`src/rtl/mem_stage_pkg.sv`:
```
// Shared encodings for the MEM stage: funct3 access codes, FSM states and
// width helpers used by mem_stage_hs and mem_lane_align.
package mem_stage_pkg;

   localparam logic [2:0] F3_B  = 3'b000;
   localparam logic [2:0] F3_H  = 3'b001;
   localparam logic [2:0] F3_W  = 3'b010;
   localparam logic [2:0] F3_D  = 3'b011;
   localparam logic [2:0] F3_BU = 3'b100;
   localparam logic [2:0] F3_HU = 3'b101;
   localparam logic [2:0] F3_WU = 3'b110;

   typedef enum logic [1:0] {
      ST_IDLE = 2'd0,
      ST_REQ  = 2'd1,
      ST_RESP = 2'd2,
      ST_HOLD = 2'd3
   } state_e;

   localparam int DW_NARROW = 32;
   localparam int DW_WIDE   = 64;

   function automatic bit dw_legal(input int dw);
      return (dw == DW_NARROW) || (dw == DW_WIDE);
   endfunction

   // Access size in bytes, clamped so 64-bit ops degrade to word on a 32-bit core.
   function automatic int op_bytes(input logic [2:0] op, input int dw);
      int n;
      case (op)
         F3_B, F3_BU: n = 1;
         F3_H, F3_HU: n = 2;
         F3_W, F3_WU: n = 4;
         F3_D:        n = 8;
         default:     n = dw / 8;
      endcase
      if (n > dw / 8) n = dw / 8;
      return n;
   endfunction

   function automatic bit op_signed(input logic [2:0] op);
      return (op != F3_BU) && (op != F3_HU) && (op != F3_WU);
   endfunction

endpackage

```
`src/rtl/mem_lane_align.sv`:
```
// Combinational lane steering: store data replication and byte mask, load
// lane extraction with sign/zero extension.
module mem_lane_align
   import mem_stage_pkg::*;
#(
   parameter int DATA_WIDTH = 32
) (
   input  logic [2:0]                      op,
   input  logic [$clog2(DATA_WIDTH/8)-1:0] lane,
   input  logic [DATA_WIDTH-1:0]           st_data,
   input  logic [DATA_WIDTH-1:0]           rdata,
   output logic [DATA_WIDTH-1:0]           wdata,
   output logic [DATA_WIDTH/8-1:0]         wmask,
   output logic [DATA_WIDTH-1:0]           ld_data
);

   localparam int NB   = DATA_WIDTH / 8;
   localparam int OFFW = $clog2(NB);
   localparam int BW   = $clog2(DATA_WIDTH);

   int                    nbytes;
   logic [OFFW-1:0]       src;
   logic [DATA_WIDTH-1:0] sh;
   logic [BW-1:0]         msb;
   logic                  sign;

   always_comb begin
      nbytes = op_bytes(op, DATA_WIDTH);
      wdata  = '0;
      wmask  = '0;
      src    = '0;
      for (int i = 0; i < NB; i++) begin
         if (i < nbytes) wmask[i] = 1'b1;
         src = OFFW'(i) & OFFW'(nbytes - 1);
         wdata[8*i +: 8] = st_data[{src, 3'b000} +: 8];
      end
      // bytes pushed past the top lane are dropped, never wrapped
      wmask = wmask << lane;

      sh   = rdata >> {lane, 3'b000};
      msb  = BW'(8 * nbytes - 1);
      sign = op_signed(op) && sh[msb];
      for (int b = 0; b < DATA_WIDTH; b++)
         ld_data[b] = (b < 8 * nbytes) ? sh[b] : sign;
   end

endmodule

```
`src/rtl/mem_stage_hs.sv`:
```
// MEM pipeline stage with handshaked data-memory port and EX stall.
// Define MISALIGN_TRAP_EN to add misalign_trap/trap_addr and trap unaligned accesses.
module mem_stage_hs
   import mem_stage_pkg::*;
#(
   parameter int DATA_WIDTH = 32,
   parameter int ADDR_WIDTH = 32
) (
   input  logic                      clk,
   input  logic                      rst,
   input  logic                      ex_valid,
   output logic                      ex_ready,
   input  logic                      flush,
   input  logic                      reg_wee,
   input  logic                      mem_ree,
   input  logic                      mem_wee,
   input  logic [2:0]                ope,
   input  logic [4:0]                rde,
   input  logic [ADDR_WIDTH-1:0]     pcne,
   input  logic [DATA_WIDTH-1:0]     alu_result,
   input  logic [DATA_WIDTH-1:0]     rd2_ture,
   input  logic [1:0]                wb_ctre,
   output logic                      wb_valid,
   output logic                      reg_wem,
   output logic [4:0]                rdm,
   output logic [ADDR_WIDTH-1:0]     pcnm,
   output logic [DATA_WIDTH-1:0]     alu_resultm,
   output logic [1:0]                wb_ctrm,
   output logic [DATA_WIDTH-1:0]     load_datam,
   output logic                      dmem_req,
   output logic                      dmem_we,
   output logic [ADDR_WIDTH-1:0]     dmem_addr,
   output logic [DATA_WIDTH-1:0]     dmem_wdata,
   output logic [DATA_WIDTH/8-1:0]   dmem_wmask,
   input  logic                      dmem_gnt,
   input  logic                      dmem_rvalid,
   input  logic [DATA_WIDTH-1:0]     dmem_rdata
`ifdef MISALIGN_TRAP_EN
   ,
   output logic                      misalign_trap,
   output logic [ADDR_WIDTH-1:0]     trap_addr
`endif
);

   localparam int NB   = DATA_WIDTH / 8;
   localparam int OFFW = $clog2(NB);

   if (!dw_legal(DATA_WIDTH)) begin : g_bad_width
      $error("mem_stage_hs: DATA_WIDTH must be 32 or 64");
   end

   state_e                state_q, state_d;
   logic                  kill_q, kill_d;
   logic                  reg_we_q, reg_we_d;
   logic                  mem_we_q, mem_we_d;
   logic [2:0]            op_q, op_d;
   logic [4:0]            rd_q, rd_d;
   logic [ADDR_WIDTH-1:0] pcn_q, pcn_d;
   logic [DATA_WIDTH-1:0] alu_q, alu_d;
   logic [DATA_WIDTH-1:0] st_data_q, st_data_d;
   logic [1:0]            wb_ctr_q, wb_ctr_d;
   logic [DATA_WIDTH-1:0] load_data_q, load_data_d;

   logic                  cap;
   logic                  misal;
   logic [DATA_WIDTH-1:0] wdata_al, ld_ext;
   logic [NB-1:0]         wmask_al;

   assign cap = ex_valid && ex_ready && !flush;

`ifdef MISALIGN_TRAP_EN
   logic            trap_q, trap_d;
   logic [OFFW-1:0] size_m1;

   always_comb begin
      size_m1 = OFFW'(op_bytes(ope, DATA_WIDTH) - 1);
      misal   = (mem_ree || mem_wee) && ((alu_result[OFFW-1:0] & size_m1) != '0);
      trap_d  = trap_q;
      if (cap) trap_d = misal;
   end

   always_ff @(posedge clk) begin
      if (rst) trap_q <= 1'b0;
      else     trap_q <= trap_d;
   end

   assign misalign_trap = (state_q == ST_HOLD) && trap_q;
   assign trap_addr     = misalign_trap ? ADDR_WIDTH'(alu_q) : '0;
`else
   assign misal = 1'b0;
`endif

   mem_lane_align #(.DATA_WIDTH(DATA_WIDTH)) u_align (
      .op      (op_q),
      .lane    (alu_q[OFFW-1:0]),
      .st_data (st_data_q),
      .rdata   (dmem_rdata),
      .wdata   (wdata_al),
      .wmask   (wmask_al),
      .ld_data (ld_ext)
   );

   always_ff @(posedge clk) begin
      if (rst) state_q <= ST_IDLE;
      else     state_q <= state_d;
   end

   always_comb begin
      state_d = state_q;
      kill_d  = kill_q;
      case (state_q)
         ST_IDLE, ST_HOLD: begin
            state_d = ST_IDLE;
            kill_d  = 1'b0;
            if (cap) state_d = ((mem_ree || mem_wee) && !misal) ? ST_REQ : ST_HOLD;
         end
         ST_REQ: begin
            if (flush) begin
               // a load granted in the flush cycle still owes a response; drain it
               state_d = (dmem_gnt && !mem_we_q) ? ST_RESP : ST_IDLE;
               kill_d  = dmem_gnt && !mem_we_q;
            end else if (dmem_gnt) begin
               state_d = mem_we_q ? ST_HOLD : ST_RESP;
            end
         end
         ST_RESP: begin
            if (dmem_rvalid) begin
               state_d = (kill_q || flush) ? ST_IDLE : ST_HOLD;
               kill_d  = 1'b0;
            end else if (flush) begin
               kill_d = 1'b1;
            end
         end
         default: state_d = ST_IDLE;
      endcase
   end

   always_comb begin
      ex_ready   = (state_q == ST_IDLE) || (state_q == ST_HOLD);
      wb_valid   = (state_q == ST_HOLD);
      dmem_req   = (state_q == ST_REQ);
      dmem_we    = dmem_req && mem_we_q;
      dmem_addr  = '0;
      dmem_wdata = '0;
      dmem_wmask = '0;
      if (dmem_req) begin
         dmem_addr = ADDR_WIDTH'(alu_q) & ~ADDR_WIDTH'(NB - 1);
         if (mem_we_q) begin
            dmem_wdata = wdata_al;
            dmem_wmask = wmask_al;
         end
      end
   end

   always_comb begin
      reg_we_d    = reg_we_q;
      mem_we_d    = mem_we_q;
      op_d        = op_q;
      rd_d        = rd_q;
      pcn_d       = pcn_q;
      alu_d       = alu_q;
      st_data_d   = st_data_q;
      wb_ctr_d    = wb_ctr_q;
      load_data_d = load_data_q;
      if (cap) begin
         reg_we_d  = reg_wee && !misal;
         mem_we_d  = mem_wee;
         op_d      = ope;
         rd_d      = rde;
         pcn_d     = pcne;
         alu_d     = alu_result;
         st_data_d = rd2_ture;
         wb_ctr_d  = wb_ctre;
      end
      if ((state_q == ST_RESP) && dmem_rvalid && !kill_q && !flush)
         load_data_d = ld_ext;
   end

   always_ff @(posedge clk) begin
      if (rst) begin
         kill_q      <= 1'b0;
         reg_we_q    <= 1'b0;
         mem_we_q    <= 1'b0;
         op_q        <= '0;
         rd_q        <= '0;
         pcn_q       <= '0;
         alu_q       <= '0;
         st_data_q   <= '0;
         wb_ctr_q    <= '0;
         load_data_q <= '0;
      end else begin
         kill_q      <= kill_d;
         reg_we_q    <= reg_we_d;
         mem_we_q    <= mem_we_d;
         op_q        <= op_d;
         rd_q        <= rd_d;
         pcn_q       <= pcn_d;
         alu_q       <= alu_d;
         st_data_q   <= st_data_d;
         wb_ctr_q    <= wb_ctr_d;
         load_data_q <= load_data_d;
      end
   end

   assign reg_wem     = reg_we_q;
   assign rdm         = rd_q;
   assign pcnm        = pcn_q;
   assign alu_resultm = alu_q;
   assign wb_ctrm     = wb_ctr_q;
   assign load_datam  = load_data_q;

endmodule
```
`config.mk`:
```
export PLATFORM = asap7
export DESIGN_NAME = mem_stage_hs
export DESIGN_NICKNAME = d
export VERILOG_FILES = /design/src/rtl/mem_stage_pkg.sv /design/src/rtl/mem_lane_align.sv /design/src/rtl/mem_stage_hs.sv
export SDC_FILE = /design/constraint.sdc
export NUM_CORES = 1
export LEC_CHECK = 0
export BUFFER_PORTS_ARGS = -buffer_cell BUFx2_ASAP7_75t_R
export CAP_MARGIN = 40
export CORE_UTILIZATION = 51
export CORNER = TC
export CTS_CLUSTER_SIZE = 16
export DETAILED_ROUTE_END_ITERATION = 8
export PLACE_DENSITY = 0.83
export SYNTH_ARGS = -nofsm -noshare
export SYNTH_HDL_FRONTEND = slang
export SYNTH_SLANG_ARGS = --single-unit
```
`constraint.sdc`:
```
# times in ps, capacitances in fF
create_clock -name clk -period 305 [get_ports clk]
set_input_delay 0 -clock clk [delete_from_list [all_inputs] [get_ports clk]]
set_output_delay 0 -clock clk [all_outputs]
set_load 2 [all_outputs]
```
# --- Word-level counts from Yosys, hierarchy flattened ---
# Index checks and enable logic that the tools add are counted.
totals:
  reg_bits: 143
  latch_bits: 0
  mem_bits_rw: 0
  rom_bits: 0
  inputBits: 147
  output_inout_bits: 176
  wordCells: 151
  n_memories: 0
op_classes:
  addsub: 2
  n_mul: 0
  n_div: 0
  order_cmp: 38
  eq_ne: 14
  shift: 5
  mux: 58
  n_bitwise: 0
  n_reduce_logical: 23
op_table:
  columns: ["op", "count"]
  rows:
  - ["5-bit by 7-bit < comparator with 1-bit output, first input constant", 16]
  - ["32-bit two-way mux", 3]
  - ["32-bit by 6-bit indexed part select with 8-bit output", 2]
  - ["4-bit by 7-bit < comparator with 1-bit output, first input constant", 8]
  - ["1-bit two-way mux", 41]
  - ["32-bit by 5-bit indexed part select with 8-bit output", 1]
  - ["32-bit by 5-bit >> shifter with 32-bit output", 1]
  - ["3-bit by 7-bit < comparator with 1-bit output, first input constant", 4]
  - ["1-bit by 7-bit < comparator with 1-bit output, first input constant", 2]
  - ["2-bit by 7-bit < comparator with 1-bit output, first input constant", 2]
  - ["2-bit two-way mux", 7]
  - ["4-bit two-way mux", 3]
  - ["3-bit != test, second input constant", 4]
  - ["4-bit one-hot mux with 3 select lines", 1]
  - ["1-bit logical AND", 10]
  - ["1-bit by 4-bit < comparator with 1-bit output, first input constant", 2]
  - ["2-bit by 4-bit < comparator with 1-bit output, first input constant", 2]
  - ["3-bit equality test, second input constant", 2]
  - ["5-bit by 6-bit < comparator with 1-bit output, second input constant", 1]
  - ["2-bit one-hot mux with 3 select lines", 1]
  - ["2-bit OR reduction", 3]
  - ["1-bit binary-select mux with 5-bit select", 1]
  - ["5-bit by 1-bit subtractor with 5-bit output, second input constant", 1]
  - ["2-bit equality test, second input constant", 2]
  - ["other kinds (14)", 20]

# --- Logic depth before layout (Yosys ltp) ---
depth:
  word_depth: 10
  mapped_depth: 8
  mapped_depth_nobuf: 6

# --- Modules after synthesis ---
# Synthesis repeated with hierarchy kept, for this count alone.
hier_totals:
  hier_cells: 922
  hier_area_um2: 110.021
by_module_without_submodules:
  columns: ["mod", "n_inst", "cells_each", "area_each_um2", "seq_area_each_um2"]
  rows:
  - ["mem_stage_hs", 1, 716, 91.315, 41.699]
  - ["mem_lane_align", 1, 206, 18.706, 0.000]

# --- Least setup slack after synthesis ---
# OpenSTA, ideal clock, no wires.
synth_path:
  path_kind: "flip-flop to flip-flop"
  start: "register alu_q[0] (netlist: alu_resultm[0])"
  end: "register load_data_q[21] (netlist: load_datam[21])"
  setup_time_ps: 21.5
  t_arrival_ps: 247.8
  t_required_ps: 283.5
  setup_slack_ps: 35.7
  stages_incl_launch_ff: 8
  n_path_buf: 3
  synth_period_minus_slack_ps: 269.3
  path_cell_list: "DFFHQNx1 BUFx6f OA211x2 OA222x2 OR4x1 BUFx6f BUFx12f AOI21x1"
synth_between:
  elab_chain_len: 5
synth_rtl:
  columns: ["element", "line_no", "rtl"]
  rows:
  - ["start: declaration", "mem_stage_hs.sv:59", "logic [DATA_WIDTH-1:0] alu_q, alu_d;"]
  - ["start signal: assignment", "mem_stage_hs.sv:198", "alu_q <= alu_d;"]
  - ["32-bit by 5-bit >> shifter with 32-bit output (*)", "mem_lane_align.sv:40", "sh = rdata >> {lane, 3'b000};"]
  - ["1-bit binary-select mux with 5-bit select", "mem_lane_align.sv:42", "sign = op_signed(op) && sh[msb];"]
  - ["1-bit two-way mux (implied by the code)", "mem_lane_align.sv:42", null]
  - ["1-bit logical AND", "mem_lane_align.sv:42", null]
  - ["1-bit two-way mux (*)", "mem_lane_align.sv:44", "ld_data[b] = (b < 8 * nbytes) ? sh[b] : sign;"]
  - ["end signal: assignment", "mem_stage_hs.sv:201", "load_data_q <= load_data_d;"]
  - ["end: declaration", "mem_stage_hs.sv:62", "logic [DATA_WIDTH-1:0] load_data_q, load_data_d;"]
# Mark *: on every way between the ends. The rest lies on a longest branch, timed or not. The select of a mux whose other input is x is not followed.
# A chain may end at the register's enable or synchronous reset.

# --- Worst setup path in the final report ---
layout_path:
  start: "register state_q[1]"
  end: "register load_data_q[10] (netlist: load_datam[10])"
layout_between:
  elab_chain_len: 4
layout_rtl:
  columns: ["element", "line_no", "rtl"]
  rows:
  - ["start: declaration", "mem_stage_hs.sv:52", "state_e state_q, state_d;"]
  - ["start signal: assignment", "mem_stage_hs.sv:105", "else state_q <= state_d;"]
  - ["2-bit equality test", "mem_stage_hs.sv:175", "if ((state_q == ST_RESP) && dmem_rvalid && !kill_q && !flush)"]
  - ["1-bit logical AND (3 in series)", "mem_stage_hs.sv:175", null]
# No other way between the ends.

==> out/metrics.yaml <==
cts_tree: "done"
nets: 1697
wl_m4_microns: 560
numCtsBuffers: 17
final_antenna_net_count: 0
dp_slack_ps: 18.5
pwr_density_cell_nw_per_um2: 10100
vias_per_cell: 6.86
final_common_cell: "BUFx2"
synth-compound-area-share: 0.280
dp_hpwl_microns: 2010
path_max_fanout: 36
pin_count: 323
m3_length_microns: 1850
setup_ws_ps: -2.76
violations: "setup timing"
syn_inst: 868
async_flop_share: 0
skew_ps: 6.27
pwr-share-seq: 0.391
p_int_mw: 1.16
coreArea_sq_um: 201
clock_sinks: 143
overflow: 0
clk_path_buf_depth: 2
fp.dieW_microns: 16.4
syn_area_sq_um: 105
setup_violations: 1
wl_per_cell_microns: 2.22
nFillCells: 736
vdd_drop_max_mv: 4.28
track_usage: 0.141
remaining_drc_errors: 0
status: "finished, violations left"
slowest_stage: "OR5x1"
placed_cells: 1245
path_cells: "BUFx3, BUFx3, OR5x1, BUFx10, AO21x1, OA211x2"
synthFlopType: "DFFHQNx1"
yosysSeqAreaShare: 0.396
synth-seq-cells: 143
clkPwrFrac: 0.338
multiInputGateArea_sq_um: 51.2
synth-simple-area-share: 0.203
post-route-min-period_ps: 308
core.rowCount: 52
die_h_microns: 16.4
grt_max_degree: 68
portBuffers: 320
clkTransAtPathRegs_ps: 18
cts-htree-levels: 4
critical_path_class: "reg -> reg"
fmax_mhz: 3250
num_vias: 11439
grt_pass1_vias: 10000
drv_cap: 0
routed_wl_microns: 3700
setup.worst_path.end_class: "register"
report.final.slew_viol_count: 0
rsz0062_at_grt: "yes"
avgSynthCellArea_sq_um: 0.121
combPwrFrac: 0.271
synth_xor_area_frac: 0.00152
syn_to_final_growth_pct: 55.4
crit_path_start_kind: "register"
synth_cell_types: 28
relSlewSlack: 0.551
mostFrequentLayoutCells: "694 x BUFx2, 162 x OA211x2, 141 x DFFHQNx1, 137 x INVx1, 83 x OR2x2"
hold_class: "in -> reg"
p_leak_nw: 166
gp_congestion: 0.591
firstDrtPassIters: 4
required_ps: 380
clk_latency_ps: 84
regArea_sq_um: 41.7
initial_core_util: 0.524
whs_ps: 2.09
cp.arrival_ps: 383
cp_top_family: "buffers and inverters"
switchingPower_mw: 0.490
cts-root-buf: "BUFx4"
drtIter0Drc: 284
final_util: 0.814
synth_comb_area_leader: "compound AO/OA/AOI/OAI gates"
n_antenna_cell: 0
cpMostUsedCell: "BUFx3"
synth-adder-area-share: 0
wl_m2_microns: 1070
die_area_sq_um: 268
switching_share: 0.297
instances_no_fill: 1667
final-hold-violation-count: 0
synth_warnings: 1
period_share: 1.01
crit_buf_inv: 3
grt_pass1_wl_microns: 4900
cpPeakStageDelay_ps: 66
tightestPinTransition_ps: 144
drive_above_1_share: 0.685
final timing paths:
check                              from                           to  slack, ps  depth (start not counted)
max             state_q[1]$_SDFFE_PP0P_  load_datam[10]$_SDFFE_PP0P_         -3                          6
min                            pcne[19]        pcnm[19]$_SDFFE_PP0P_          2                          5
max reg2reg     state_q[1]$_SDFFE_PP0P_  load_datam[10]$_SDFFE_PP0P_         -3                          6
min reg2reg  load_datam[7]$_SDFFE_PP0P_   load_datam[7]$_SDFFE_PP0P_         60                          1
sequential cells by signal (all words and copies together) (netlist names):
| signal | cells |
|---|---|
| rdm | 5 |
| load_datam | 32 |
| state_q | 2 |
| wb_ctrm | 2 |
| kill_q | 1 |
| reg_wem | 1 |
| alu_resultm | 32 |
| pcnm | 32 |
| mem_we_q | 1 |
| op_q | 3 |
| st_data_q | 32 |
power by group through the flow:
stage	clock [mW]	sequential, mW	combinational, mW
2_1_floorplan	0	0.658	0.245
3_3_place_gp	0	0.661	0.331
3_5_place_dp	0	0.661	0.333
4_1_cts	0.554	0.644	0.398
5_1_grt	0.574	0.645	0.461
6_report	0.557	0.644	0.446
area by class of cell:
cell class | count | area share
tie | 2 | 0.000535
inverter | 140 | 0.0377
timing repair buffer | 738 | 0.338
clock buffer | 21 | 0.0254
multi-input combinational | 508 | 0.313
clock inverter | 11 | 0.0108
sequential | 143 | 0.255
tap | 104 | 0.0186
cells in the mapped netlist (all sizes together), types with 2 or more instances:
cell type / instances / share of area
BUF: 76 / 0.060
OR3: 3 / 0.0025
INV: 140 / 0.058
AND4: 2 / 0.0019
OA211: 162 / 0.18
AOI21: 33 / 0.037
NOR2: 10 / 0.0083
NAND2: 74 / 0.062
DFFHQN: 143 / 0.40
AO21: 48 / 0.040
AND3: 33 / 0.027
AO22: 7 / 0.0087
OA21: 9 / 0.0087
OR2: 83 / 0.069
OAI21: 2 / 0.0022
AND2: 35 / 0.029
logic make-up after synthesis:
family          Yosys count
other cells               1
xor+xnor                  1
flops                   143
buf+inv                 216
compound gates          264
simple gates            243
tightest hold or removal path, delay by kind of cell:
family	cells	cell delay, ps
buffers and inverters	3	46
and+or+nand+nor	1	17
AOI/OAI and AO/OA	1	22
stage by stage:
| stage | area, sq um | TNS [ps] | total power [mW] |
|---|---|---|---|
| floorplan | 105 | 0 | 0.903 |
| global placement | 128 | 0 | 0.992 |
| detailed placement | 128 | 0 | 0.994 |
| CTS | 154 | 0 | 1.60 |
| global route | 163 | -25.3 | 1.68 |
| finish | 163 | -2.76 | 1.65 |
layer usage:
| metal | share of wire | GRT usage | vias to the layer above |
|---|---|---|---|
| M1 | - | - | 4246 |
| M2 | 0.29 | 0.283 | 5814 |
| M3 | 0.50 | 0.297 | 1137 |
| M4 | 0.15 | 0.0681 | 242 |
| M5 | 0.058 | 0.0409 | 0 |
| M6 | 0 | 0 | 0 |
| M7 | 0 | 0 | - |
repair_timing:
action                                  in CTS  in global routing
hold buffers                               258                122
gates resized for setup                     20                 22
gates cloned                                 2                  3
hold endpoints to repair                   143                 91
endpoints found under the setup margin      37                 77
setup buffers                                2                  3
pin swaps                                    1                  2
(Power assumes the default switching activity.)
